## src/rtl/x_alp_uart_sink.sv

```systemverilog
// -----------------------------------------------------------------------------
// x_alp_uart_sink
//
// UART receive sink for the SoC console line. It deserializes 8N1 frames into
// bytes and queues them in a small show-ahead FIFO that is drained over a
// valid/ready interface. Framing errors are reported as a one-cycle pulse.
// A byte that arrives while the FIFO is full and not being popped is dropped,
// and the sticky overflow flag is raised.
//
// Parameters
//   CLKS_PER_BIT : clock cycles per UART bit (integer >= 4)
//   FIFO_DEPTH   : byte FIFO entries (power of two >= 2)
//
// Ports
//   clk_i        : single clock
//   rst_i        : asynchronous, active-high reset
//   enable_i     : receiver enable; low forces the receiver idle
//   uart_rx_i    : serial line, asynchronous to clk_i, idles high
//   data_o       : byte at the FIFO head (0 while the FIFO is empty)
//   valid_o      : FIFO non-empty
//   ready_i      : consumer accepts data_o
//   count_o      : current FIFO occupancy
//   frame_err_o  : one-cycle pulse when a stop bit samples low
//   overflow_o   : sticky flag, a byte was dropped because the FIFO was full
//   clear_i      : clears overflow_o (a same-cycle overflow takes priority)
//   state_o      : receiver FSM state, for debug and checker binding
//
// Handshake: a byte is transferred on every rising clk_i edge where
// valid_o && ready_i. While valid_o is high and ready_i is low, data_o and
// count_o hold their values (except count_o rising on a receive). ready_i
// may be high while valid_o is low; that cycle transfers nothing.
// -----------------------------------------------------------------------------
module x_alp_uart_sink #(
    parameter int CLKS_PER_BIT = 16,
    parameter int FIFO_DEPTH   = 8
) (
    input  logic                          clk_i,
    input  logic                          rst_i,
    input  logic                          enable_i,
    input  logic                          uart_rx_i,
    output logic [7:0]                    data_o,
    output logic                          valid_o,
    input  logic                          ready_i,
    output logic [$clog2(FIFO_DEPTH):0]   count_o,
    output logic                          frame_err_o,
    output logic                          overflow_o,
    input  logic                          clear_i,
    output logic [2:0]                    state_o
);

    localparam int CW = $clog2(CLKS_PER_BIT);
    localparam int PW = $clog2(FIFO_DEPTH);

    // Counter reload values. The start-bit wait is half a bit so that every
    // following sample lands near the middle of its bit.
    localparam logic [CW-1:0] HALF_LOAD = CW'(CLKS_PER_BIT / 2 - 1);
    localparam logic [CW-1:0] FULL_LOAD = CW'(CLKS_PER_BIT - 1);
    localparam logic [PW:0]   DEPTH_C   = (PW + 1)'(FIFO_DEPTH);

    typedef enum logic [2:0] {
        ST_IDLE  = 3'd0,
        ST_START = 3'd1,
        ST_DATA  = 3'd2,
        ST_STOP  = 3'd3,
        ST_BREAK = 3'd4
    } state_t;

    // -------------------------------------------------------------------------
    // Input synchronizer. rx_meta/rx_s form the two-flop synchronizer; rx_q
    // is one cycle older than rx_s and is used only for edge detection.
    // All three reset to the idle (high) line level so that reset release on
    // an idle line does not look like a start edge.
    // -------------------------------------------------------------------------
    logic rx_meta;
    logic rx_s;
    logic rx_q;

    always_ff @(posedge clk_i or posedge rst_i) begin
        if (rst_i) begin
            rx_meta <= 1'b1;
            rx_s    <= 1'b1;
            rx_q    <= 1'b1;
        end else begin
            rx_meta <= uart_rx_i;
            rx_s    <= rx_meta;
            rx_q    <= rx_s;
        end
    end

    logic fall_edge;
    assign fall_edge = rx_q && !rx_s;

    // -------------------------------------------------------------------------
    // Receive FSM
    // -------------------------------------------------------------------------
    state_t          state;
    logic [CW-1:0]   bit_cnt;
    logic [2:0]      bit_idx;
    logic [7:0]      shreg;
    logic            cnt_zero;
    logic            push;

    assign cnt_zero = (bit_cnt == '0);

    // A good stop bit pushes the assembled byte in the stop-sample cycle.
    // enable_i low suppresses the push because the FSM is being forced idle.
    assign push = enable_i && (state == ST_STOP) && cnt_zero && rx_s;

    always_ff @(posedge clk_i or posedge rst_i) begin
        if (rst_i) begin
            state       <= ST_IDLE;
            bit_cnt     <= '0;
            bit_idx     <= '0;
            shreg       <= '0;
            frame_err_o <= 1'b0;
        end else begin
            frame_err_o <= 1'b0;
            if (!enable_i) begin
                // Abandon any partial frame silently.
                state <= ST_IDLE;
            end else begin
                case (state)
                    ST_IDLE: begin
                        if (fall_edge) begin
                            bit_cnt <= HALF_LOAD;
                            state   <= ST_START;
                        end
                    end
                    ST_START: begin
                        if (cnt_zero) begin
                            if (rx_s) begin
                                // Line went back high before mid-start-bit:
                                // treat as a glitch, not a frame.
                                state <= ST_IDLE;
                            end else begin
                                bit_cnt <= FULL_LOAD;
                                bit_idx <= '0;
                                state   <= ST_DATA;
                            end
                        end else begin
                            bit_cnt <= bit_cnt - 1'b1;
                        end
                    end
                    ST_DATA: begin
                        if (cnt_zero) begin
                            // LSB arrives first, so shift right from the top.
                            shreg   <= {rx_s, shreg[7:1]};
                            bit_cnt <= FULL_LOAD;
                            if (bit_idx == 3'd7) begin
                                state <= ST_STOP;
                            end else begin
                                bit_idx <= bit_idx + 3'd1;
                            end
                        end else begin
                            bit_cnt <= bit_cnt - 1'b1;
                        end
                    end
                    ST_STOP: begin
                        if (cnt_zero) begin
                            // Leaving at mid-stop-bit lets a back-to-back
                            // start edge be caught from IDLE.
                            if (rx_s) begin
                                state <= ST_IDLE;
                            end else begin
                                frame_err_o <= 1'b1;
                                state       <= ST_BREAK;
                            end
                        end else begin
                            bit_cnt <= bit_cnt - 1'b1;
                        end
                    end
                    ST_BREAK: begin
                        // Hold off until the line returns high so a stuck-low
                        // line does not retrigger reception.
                        if (rx_s) begin
                            state <= ST_IDLE;
                        end
                    end
                    default: begin
                        state <= ST_IDLE;
                    end
                endcase
            end
        end
    end

    assign state_o = state;

    // -------------------------------------------------------------------------
    // Show-ahead byte FIFO
    // -------------------------------------------------------------------------
    logic [7:0]    mem [FIFO_DEPTH];
    logic [PW-1:0] wr_ptr;
    logic [PW-1:0] rd_ptr;
    logic [PW:0]   count;
    logic          full;
    logic          pop;
    logic          wr_en;
    logic          ovf_set;

    assign full    = (count == DEPTH_C);
    assign pop     = valid_o && ready_i;
    // When full, a same-cycle pop frees the slot the push needs.
    assign wr_en   = push && (!full || pop);
    assign ovf_set = push && full && !pop;

    // Storage has no reset; occupancy alone decides what is visible.
    always_ff @(posedge clk_i) begin
        if (wr_en) begin
            mem[wr_ptr] <= shreg;
        end
    end

    always_ff @(posedge clk_i or posedge rst_i) begin
        if (rst_i) begin
            wr_ptr     <= '0;
            rd_ptr     <= '0;
            count      <= '0;
            overflow_o <= 1'b0;
        end else begin
            if (wr_en) begin
                wr_ptr <= wr_ptr + PW'(1);
            end
            if (pop) begin
                rd_ptr <= rd_ptr + PW'(1);
            end
            case ({wr_en, pop})
                2'b10:   count <= count + (PW + 1)'(1);
                2'b01:   count <= count - (PW + 1)'(1);
                default: count <= count;
            endcase
            // A new overflow beats a same-cycle clear.
            if (ovf_set) begin
                overflow_o <= 1'b1;
            end else if (clear_i) begin
                overflow_o <= 1'b0;
            end
        end
    end

    assign valid_o = (count != '0);
    assign count_o = count;
    assign data_o  = valid_o ? mem[rd_ptr] : 8'h00;

endmodule

```

## config.mk

```make
export PLATFORM = asap7
export DESIGN_NAME = x_alp_uart_sink
export DESIGN_NICKNAME = d
export VERILOG_FILES = /design/src/rtl/x_alp_uart_sink.sv
export SDC_FILE = /design/constraint.sdc
export NUM_CORES = 1
export LEC_CHECK = 0
export BUFFER_PORTS_ARGS = -buffer_cell BUFx2_ASAP7_75t_R
export CAP_MARGIN = 20
export CORE_ASPECT_RATIO = 0.6
export CORE_MARGIN = 3
export CORE_UTILIZATION = 37
export CORNER = WC
export DETAILED_ROUTE_END_ITERATION = 6
export GPL_ROUTABILITY_DRIVEN = 0
export GPL_TIMING_DRIVEN = 0
export HOLD_SLACK_MARGIN = 8.0
export PLACE_DENSITY = 0.57
export SLEW_MARGIN = 20
export SYNTH_ARGS = -nofsm -noshare
export SYNTH_HDL_FRONTEND = slang
export SYNTH_SLANG_ARGS = --single-unit
```

## constraint.sdc

```tcl
# times in ps, capacitances in fF
create_clock -name clk_i -period 560 [get_ports clk_i]
set_input_delay 28 -clock clk_i [delete_from_list [all_inputs] [get_ports clk_i]]
set_output_delay 28 -clock clk_i [all_outputs]
set_load 2 [all_outputs]
```

==> flow_metrics.env, run 1 <==
export IMPL_finalCriticalPeriod_ps=544
export IMPL_p_per_area_nw_per_um2=5640
export IMPL_viasPerCell=7.03
export IMPL_startpoint_type="flop"
export IMPL_grt_start_max_net_pins=17
export IMPL_min_from="ready_i"
export IMPL_wl_per_cell_um=2.18
export IMPL_reg2reg_to="count_o[2]$_DFFE_PP0P_"
export IMPL_critPathRequiredTime_ps=632
export IMPL_dr_pass1_iters=3
export IMPL_routed_wl_um=1540
export IMPL_routed_wl_m3_um=677
export IMPL_ys_types=34
export IMPL_yosys_warnings=1
export IMPL_crit_type="reg2reg"
export IMPL_cts_sinks=97
export IMPL_whs_ps=26.5
export IMPL_fmax_mhz=1840
export IMPL_r2r_start="bit_cnt[0]$_DFFE_PP0P_"
export IMPL_tightestPinTransition_ps=159
export IMPL_syn_area_um2=72.3
export IMPL_avgSynthCellArea_um2=0.133
export IMPL_layout_common_cells="BUFx2, AOI21x1, DFFHQNx1, AND2x2, INVx1"
export IMPL_power_internal_uw=294
export IMPL_netSwitchingFraction=0.355
export IMPL_grt_pass1_vias=4437
export IMPL_sequentialPowerShare=0.378
export IMPL_synth_compound_area_frac=0.202
export IMPL_io_buffers=23
export IMPL_fin_crit_sh=0.971
export IMPL_rows=39
export IMPL_seq_area_frac_synth=0.431
export IMPL_setup_tns_final_ps=0
export IMPL_crit_chain="BUFx6f -> AND5x2 -> AND5x2 -> NOR2x1 -> FAx1 -> INVx1 -> AND4x1 -> AO21x1 -> XNOR2x2"
export IMPL_syn_instance_count=542
export IMPL_wl_m4_um=138
export IMPL_synth_adder_area_share=0.00282
export IMPL_switchingPower_uw=163
export IMPL_p_leak_nw=949
export IMPL_slew_viol_final=0
export IMPL_grt_overflow_total=0
export IMPL_clk_path_buf_depth=2
export IMPL_rsz0062_at_grt="no"
export IMPL_synth_xor_xnor_area_share=0.0155
export IMPL_hold_end="count_o[3]$_DFFE_PP0P_"
export IMPL_maxSlewHeadroom=0.502
export IMPL_cts_tree="built"
export IMPL_finalPower_uw=457
export IMPL_hold_viol_final=0
export IMPL_drtIter0Drc=92
export IMPL_clkTransAtPathRegs_ps=44
export IMPL_cts_root_buf="BUFx4"
export IMPL_die_x_um=24.0
export IMPL_finalNetCount=632
export IMPL_final_common_cell="BUFx2"
export IMPL_crit_fanout=9
export IMPL_grt_use_total=0.0463
export IMPL_irDropWorstVdd_mv=1.78
export IMPL_clk_latency_ps=100
export IMPL_dieArea_um2=404
export IMPL_pwr_share_clk=0.206
export IMPL_m2Wirelength_um=693
export IMPL_cp_arrival_ps=616
export IMPL_power_frac_comb=0.416
export IMPL_cts_inserted_buffers=9
export IMPL_rrSetupSlack_ps=16
export IMPL_max_cap_violations=0
export IMPL_skew_ps=8.32
export IMPL_grt_pass1_wl_um=2360
export IMPL_pin_count=24
export IMPL_hold_path_cell_count=5
export IMPL_vias=4977
export IMPL_antenna_cells=0
export IMPL_synth_comb_area_leader="simple AND/OR/NAND/NOR gates"
export IMPL_hold_class="in2reg"
export IMPL_status="completed"
export IMPL_coreArea_um2=189
export IMPL_r2r_cells=9
export IMPL_final_area_um2=81.1
export IMPL_crit_top_cell="AND5x2"
export IMPL_place_area_um2=78.0
export IMPL_start_util=0.382
export IMPL_slowest_stage="DFFASRHQNx1"
export IMPL_place_hpwl_um=1160
export IMPL_synth_simple_gate_area_frac=0.265
export IMPL_crit_path_end_kind="flop"
export IMPL_drive_gt1_frac=0.351
export IMPL_ys_ff_latch=97
export IMPL_dieHeight_um=16.8
export IMPL_final_setup_viol_count=0
export IMPL_syn_to_final_growth_pct=12.2
export IMPL_cp_slowest_stage_delay_ps=96
export IMPL_drc=0
export IMPL_ant_nets=0
export IMPL_h_tree_depth=3
==> logic make-up (layout without fill, tap and decap cells) <==
group           Yosys count  count (layout)
buf+inv                 103             159
other cells               1              33
fa+ha+maj                 1               1
simple gates            205             205
xor+xnor                  7               7
compound gates          128             128
flops                    97              97
==> sequential cells by signal (all words and copies together) (netlist names) <==
register	count
bit_cnt	4
bit_idx	3
count_o	4
frame_err_o	1
mem	64
overflow_o	1
rd_ptr	3
rx_meta	1
rx_q	1
rx_s	1
shreg	8
state_o	3
wr_ptr	3
==> cells in the mapped netlist (all sizes together) <==
cell type | instances | area share
AOI21 | 67 | 0.11
AND2 | 64 | 0.078
DFFHQN | 64 | 0.26
INV | 63 | 0.039
NAND2 | 56 | 0.068
BUF | 40 | 0.044
DFFASRHQN | 33 | 0.17
OA211 | 33 | 0.053
AND3 | 27 | 0.033
OR3 | 21 | 0.025
AND4 | 13 | 0.018
OA21 | 12 | 0.017
AO21 | 9 | 0.011
NOR2 | 6 | 0.0073
OR5 | 6 | 0.0097
XNOR2 | 6 | 0.013
OR4 | 5 | 0.0071
AND5 | 4 | 0.014
OAI21 | 2 | 0.0032
OR2 | 2 | 0.0024
AO221 | 1 | 0.0020
AO22 | 1 | 0.0018
AO32 | 1 | 0.0016
AOI211 | 1 | 0.0024
FA | 1 | 0.0028
NOR3 | 1 | 0.0022
OA33 | 1 | 0.0020
TIEHI | 1 | 0.00061
XOR2 | 1 | 0.0022
==> critical path, delay by kind of cell, from the launching register on <==
| family | cells | cell delay [ps] |
|---|---|---|
| fa+ha+maj | 1 | 50 |
| simple gates | 4 | 229 |
| flops | 1 | 96 |
| compound gates | 1 | 35 |
| buf+inv | 2 | 59 |
| xor+xnor | 1 | 44 |
==> per-stage QoR <==
step                       util  cells  setup WS, ps
after global placement    0.410    675          27.5
after floorplan               -    574          54.9
final                     0.428    708          16.4
after global routing      0.428    708          1.97
after CTS                 0.428    707          5.08
after detailed placement  0.412    677          20.9
==> how the worst max path moves through the flow <==
stage / slack, ps / from / end
floorplan: 55 / bit_cnt[0]$_DFFE_PP0P_ / count_o[2]$_DFFE_PP0P_
global placement: 28 / bit_cnt[0]$_DFFE_PP0P_ / count_o[2]$_DFFE_PP0P_
detailed placement: 21 / bit_cnt[0]$_DFFE_PP0P_ / count_o[2]$_DFFE_PP0P_
CTS: 5 / rd_ptr[0]$_DFFE_PP0P_ / data_o[3]
global route: 2 / bit_cnt[0]$_DFFE_PP0P_ / count_o[2]$_DFFE_PP0P_
finish: 16 / bit_cnt[0]$_DFFE_PP0P_ / count_o[2]$_DFFE_PP0P_
==> power groups by stage <==
stage / Combinational (mW) / Sequential, mW / Clock [mW]
after CTS: 0.192 / 0.173 / 0.0962
after floorplan: 0.145 / 0.179 / 0
final: 0.190 / 0.173 / 0.0941
after global routing: 0.200 / 0.173 / 0.101
after detailed placement: 0.187 / 0.181 / 0
after global placement: 0.185 / 0.180 / 0
==> layer usage <==
metal  up-vias  global-route usage  share of wire
M1        1941                   -              -
M2        2775               0.115           0.45
M3         230              0.0813           0.44
M4          31              0.0190          0.090
M5           0              0.0103          0.019
M6           0                   0              0
M7           -                   0              0
==> timing repair <==
| action | 4_1_cts | 5_1_grt |
|---|---|---|
| endpoints found under the hold margin | 22 | 2 |
| gates resized for setup | 0 | 1 |
| endpoints found under the setup margin | 8 | 5 |
| hold buffers | 13 | 1 |
| pin swaps | 0 | 0 |
| setup buffers | 1 | 0 |
==> area by class of cell <==
| class | instances | area (µm²) |
|---|---|---|
| repair buffers | 40 | 3.18 |
| clock inverters | 4 | 0.612 |
| multi-input cells | 341 | 35.1 |
| well taps | 78 | 2.27 |
| tie cells | 33 | 1.44 |
| inverters | 63 | 2.80 |
| plain buffers | 40 | 3.18 |
| clock buffers | 12 | 1.36 |
| fillers | 945 | 108 |
| flip-flops and latches | 97 | 31.2 |
Power figures use the tool's default switching activity.
==> run 2: changes to the inputs <==
PLACE_DENSITY = unset   (was 0.57)
PLACE_DENSITY_LB_ADDON = 0.15   (was unset)
==> run 2 against run 1 <==
Die area did not move. Critical path type is now reg2out. Critical endpoint is now data_o[3]. Sequential share of layout area barely moved. Clock skew barely moved.
==> flow_metrics.env, run 2 (synthesized netlist as in run 1, its figures left out) <==
export IMPL_final_common_cell="BUFx2"
export IMPL_grt_pass1_wl_um=2410
export IMPL_max_cap_violations=0
export IMPL_drc=0
export IMPL_cts_tree="built"
export IMPL_crit_top_cell="BUFx2"
export IMPL_cts_inserted_buffers=9
export IMPL_setup_tns_final_ps=0
export IMPL_maxSlewHeadroom=0.499
export IMPL_min_from="ready_i"
export IMPL_p_per_area_nw_per_um2=5700
export IMPL_antenna_cells=0
export IMPL_cts_root_buf="BUFx4"
export IMPL_whs_ps=25.9
export IMPL_clk_latency_ps=101
export IMPL_fin_crit_sh=0.963
export IMPL_rrSetupSlack_ps=23
export IMPL_crit_chain="BUFx3 -> BUFx2 -> OA211x2 -> OR3x1 -> AND3x1 -> BUFx2"
export IMPL_start_util=0.382
export IMPL_p_leak_nw=952
export IMPL_drtIter0Drc=136
export IMPL_hold_viol_final=0
export IMPL_reg2reg_to="count_o[2]$_DFFE_PP0P_"
export IMPL_wl_per_cell_um=2.20
export IMPL_vias=5037
export IMPL_grt_overflow_total=0
export IMPL_r2r_cells=9
export IMPL_setup_ws_ps=20.5
export IMPL_rsz0062_at_grt="no"
export IMPL_startpoint_type="flop"
export IMPL_largest_reg_flops=64
export IMPL_pin_count=24
export IMPL_die_x_um=24.0
export IMPL_ant_nets=0
export IMPL_h_tree_depth=3
export IMPL_fmax_mhz=1850
export IMPL_viasPerCell=7.11
export IMPL_skew_ps=8.35
export IMPL_crit_path_end_kind="output port"
export IMPL_finalCriticalPeriod_ps=539
export IMPL_grt_start_max_net_pins=17
export IMPL_syn_to_final_growth_pct=12.1
export IMPL_drive_gt1_frac=0.351
export IMPL_place_ws_ps=26.2
export IMPL_fillers=973
export IMPL_hold_end="count_o[3]$_DFFE_PP0P_"
export IMPL_slew_viol_final=0
export IMPL_final_setup_viol_count=0
export IMPL_clk_path_buf_depth=2
export IMPL_hold_path_cell_count=5
export IMPL_finalNetCount=632
export IMPL_cp_slowest_stage_delay_ps=112
export IMPL_coreArea_um2=189
export IMPL_cts_sinks=97
export IMPL_crit_fanout=10
export IMPL_final_area_um2=81.0
export IMPL_dieArea_um2=404
export IMPL_critPathRequiredTime_ps=532
export IMPL_slowest_stage="DFFASRHQNx1"
export IMPL_dr_pass1_iters=4
export IMPL_clkTransAtPathRegs_ps=44
export IMPL_dieHeight_um=16.8
export IMPL_routed_wl_um=1560
export IMPL_grt_pass1_vias=4530
export IMPL_place_hpwl_um=1190
export IMPL_tightestPinTransition_ps=160
export IMPL_rows=39
export IMPL_r2r_start="bit_cnt[0]$_DFFE_PP0P_"
export IMPL_layout_common_cells="BUFx2, AOI21x1, DFFHQNx1, AND2x2, INVx1"
export IMPL_grt_use_total=0.0471
export IMPL_cp_arrival_ps=511
export IMPL_io_buffers=23
export IMPL_top_regs="mem: 64 flops, shreg: 8 flops"
export IMPL_irDropWorstVdd_mv=1.80
export IMPL_top_register="mem"
export IMPL_crit_type="reg2out"
export IMPL_hold_class="in2reg"
export IMPL_place_area_um2=78.0
export IMPL_status="completed"
==> run 2: changes by cell type in the layout (fill, tap and decap cells not counted) <==
cell,change
BUFx10,-1
BUFx24,+1
BUFx4f,-2
CKINVDCx6p67,-1
INVx3,+2
INVx5,+1
==> run 2: per-stage QoR <==
step / power [mW] / util / std cells
finish: 0.462 / 0.428 / 708
global route: 0.480 / 0.428 / 708
CTS: 0.465 / 0.427 / 707
detailed placement: 0.368 / 0.412 / 677
global placement: 0.366 / 0.410 / 675
floorplan: 0.325 / - / 574
==> run 2: cell type report <==
cell class,count,area (µm²),share of cell area
repair buffers,40,3.18,0.0392
flip-flops and latches,97,31.2,0.385
tie cells,33,1.44,0.0178
clock buffers,10,1.36,0.0167
clock inverters,6,0.510,0.00630
inverters,63,2.80,0.0346
multi-input cells,341,35.1,0.433
plain buffers,40,3.18,0.0392
well taps,78,2.27,0.0281
==> run 2: report_power, final <==
part	internal, mW	leakage (nW)	switching (mW)
Sequential	0.166	295	0.00690
Combinational	0.0905	625	0.0988
Clock	0.0412	32.9	0.0579
==> run 2: critical path, delay by kind of cell (launching register included) <==
family	cells	cell delay, ps
AOI/OAI and AO/OA	1	54
buffers and inverters	3	146
DFF	1	112
and+or+nand+nor	2	96
==> run 2: per-layer routing <==
layer | wire [µm] | GRT usage
M7 | 0 | 0
M6 | 0 | 0
M5 | 28 | 0.0104
M4 | 151 | 0.0183
M3 | 669 | 0.0822
M2 | 710 | 0.119
==> run 2: worst max path at each step <==
stage,depth (start not counted),slack (ps),from,to
5_1_grt,6,0.8,rd_ptr[0]$_DFFE_PP0P_,data_o[2]
3_5_place_dp,9,26,bit_cnt[0]$_DFFE_PP0P_,count_o[2]$_DFFE_PP0P_
6_report,6,21,rd_ptr[0]$_DFFE_PP0P_,data_o[3]
2_1_floorplan,9,55,bit_cnt[0]$_DFFE_PP0P_,count_o[2]$_DFFE_PP0P_
3_3_place_gp,9,28,bit_cnt[0]$_DFFE_PP0P_,count_o[2]$_DFFE_PP0P_
4_1_cts,6,6,rd_ptr[0]$_DFFE_PP0P_,data_o[2]
==> run 2: timing repair <==
item,4_1_cts,5_1_grt
endpoints found under the setup margin,1,6
gates resized for setup,0,1
setup buffers,1,0
hold buffers,13,1
endpoints found under the hold margin,27,1
==> run 3: changes to the inputs <==
CORE_UTILIZATION = 62   (was 37)
==> run 3 against run 2 <==
Global-route usage is 1.4 points higher. Non-clock buffer count stayed put. Clock skew is 0.65 ps higher. Hold slack worse by 13 ps. Cell area is 0.85% lower. Sequential share of layout area is 0.33 points higher. Largest cell class unchanged. Highest routed layer unchanged.
==> flow_metrics.env, run 3 (synthesized netlist as in run 1, its figures left out) <==
export IMPL_largest_reg_flops=64
export IMPL_whs_ps=12.7
export IMPL_routed_wl_m3_um=637
export IMPL_rsz0062_at_grt="no"
export IMPL_grt_overflow_total=0
export IMPL_cp_arrival_ps=508
export IMPL_startpoint_type="flop"
export IMPL_clk_latency_ps=101
export IMPL_grt_pass1_vias=4427
export IMPL_pwr_share_clk=0.200
export IMPL_netSwitchingFraction=0.362
export IMPL_m2Wirelength_um=552
export IMPL_cts_sinks=97
export IMPL_ant_nets=0
export IMPL_final_setup_viol_count=0
export IMPL_dieHeight_um=14.4
export IMPL_slew_viol_final=0
export IMPL_status="completed"
export IMPL_critPathRequiredTime_ps=532
export IMPL_routed_wl_um=1430
export IMPL_cts_root_buf="BUFx4"
export IMPL_maxSlewHeadroom=0.485
export IMPL_cts_tree="built"
export IMPL_hold_class="in2reg"
export IMPL_final_core_util=0.715
export IMPL_finalNetCount=632
export IMPL_wl_per_cell_um=2.07
export IMPL_fillers=581
export IMPL_drtIter0Drc=163
export IMPL_place_hpwl_um=1070
export IMPL_dr_pass1_iters=4
export IMPL_hold_viol_final=0
export IMPL_layout_common_cells="BUFx2, AOI21x1, DFFHQNx1, AND2x2, INVx1"
export IMPL_tightestPinTransition_ps=165
export IMPL_die_x_um=19.9
export IMPL_skew_ps=9.00
export IMPL_top_regs="mem: 64 flops, shreg: 8 flops"
export IMPL_setup_tns_final_ps=0
export IMPL_finalCriticalPeriod_ps=536
export IMPL_grt_start_max_net_pins=18
export IMPL_wl_m4_um=218
export IMPL_final_common_cell="BUFx2"
export IMPL_syn_to_final_growth_pct=11.2
export IMPL_fin_crit_sh=0.957
export IMPL_instances_no_fill=690
export IMPL_fmax_mhz=1870
export IMPL_placedCellCount=659
export IMPL_power_internal_uw=288
export IMPL_irDropWorstVdd_mv=2.15
export IMPL_switchingPower_uw=164
export IMPL_clk_path_buf_depth=2
export IMPL_max_cap_violations=0
export IMPL_crit_fanout=10
export IMPL_crit_type="reg2out"
export IMPL_p_per_area_nw_per_um2=5650
export IMPL_coreArea_um2=112
export IMPL_drc=0
export IMPL_top_register="mem"
export IMPL_rows=30
export IMPL_cts_inserted_buffers=9
export IMPL_h_tree_depth=3
export IMPL_sequentialPowerShare=0.384
export IMPL_viasPerCell=7.40
export IMPL_power_frac_comb=0.416
export IMPL_p_leak_nw=947
export IMPL_io_buffers=23
export IMPL_antenna_cells=0
export IMPL_drive_gt1_frac=0.352
export IMPL_grt_pass1_wl_um=2260
export IMPL_vias=5109
export IMPL_pin_count=24
export IMPL_crit_path_end_kind="output port"
export IMPL_grt_use_total=0.0611
export IMPL_start_util=0.643
export IMPL_clkTransAtPathRegs_ps=47
export IMPL_dieArea_um2=286
run 3: cell count changes in the layout (fill, tap and decap cells not counted):
cell	change
BUFx10	-2
NOR2x1	-1
BUFx6f	+1
BUFx4f	+1
BUFx12	+1
NOR2x2	+1
INVx6	+3
INVx3	-3
BUFx24	-1
run 3: layer usage:
metal	part of all wire	track usage
M2	0.39	0.154
M3	0.45	0.107
M4	0.15	0.0272
M5	0.012	0.0112
M6	0	0
M7	0	0
run 3: path summary, 6_finish.rpt:
| path | start | to | slack (ps) | cells past startpoint |
|---|---|---|---|---|
| worst max-delay path | rd_ptr[0]$_DFFE_PP0P_ | data_o[2] | 24 | 6 |
| worst min-delay path | enable_i | state_o[2]$_DFFE_PP0P_ | 13 | 4 |
| worst max register to register | bit_cnt[0]$_DFFE_PP0P_ | count_o[2]$_DFFE_PP0P_ | 29 | 9 |
| worst min register to register | rx_meta$_DFF_PP1_ | rx_s$_DFF_PP1_ | 67 | 1 |
| max in group asynchronous | rst_i | shreg[1]$_DFFE_PP0P_ | 451 | 7 |
| min in group asynchronous | rst_i | rx_meta$_DFF_PP1_ | 24 | 6 |
run 3: worst max-delay path, cell delays in order (launching register included):
cell and delay (ps):
DFFASRHQNx1 113, BUFx3 56, BUFx2 55, OA211x2 54, OR3x1 56, AND3x1 35
BUFx2 35
run 3: per-stage QoR:
step | power (mW) | cell area, µm² | worst slack (ps)
floorplan | 0.325 | 73.7 | 54.9
CTS | 0.451 | 80.1 | 4.72
global placement | 0.362 | 77.1 | 31.6
finish | 0.453 | 80.3 | 23.9
detailed placement | 0.364 | 77.5 | 23.1
global route | 0.468 | 80.3 | 7.23
run 3: power groups by stage:
| stage | logic (mW) | clock network [mW] | registers [mW] |
|---|---|---|---|
| floorplan | 0.145 | 0 | 0.179 |
| global placement | 0.182 | 0 | 0.181 |
| detailed placement | 0.184 | 0 | 0.181 |
| CTS | 0.186 | 0.0908 | 0.174 |
| global route | 0.198 | 0.0957 | 0.175 |
| finish | 0.189 | 0.0908 | 0.174 |
run 3: final cells by class:
class                      instances  area, µm²  area share
multi-input combinational        341       35.2       0.438
sequential                        97       31.2       0.388
buffer                            40       3.18      0.0396
timing repair buffer              40       3.15      0.0392
inverter                          63       2.80      0.0349
tap                               60       1.75      0.0218
tie                               33       1.44      0.0180
clock buffer                      10       1.04      0.0129
clock inverter                     6      0.642     0.00799
run 3: repair_timing:
item / 4_1_cts / 5_1_grt
endpoints found under the hold margin: 23 / 0
gates resized for setup: 0 / 2
hold buffers: 13 / 0
setup buffers: 0 / 2
endpoints found under the setup margin: 0 / 9
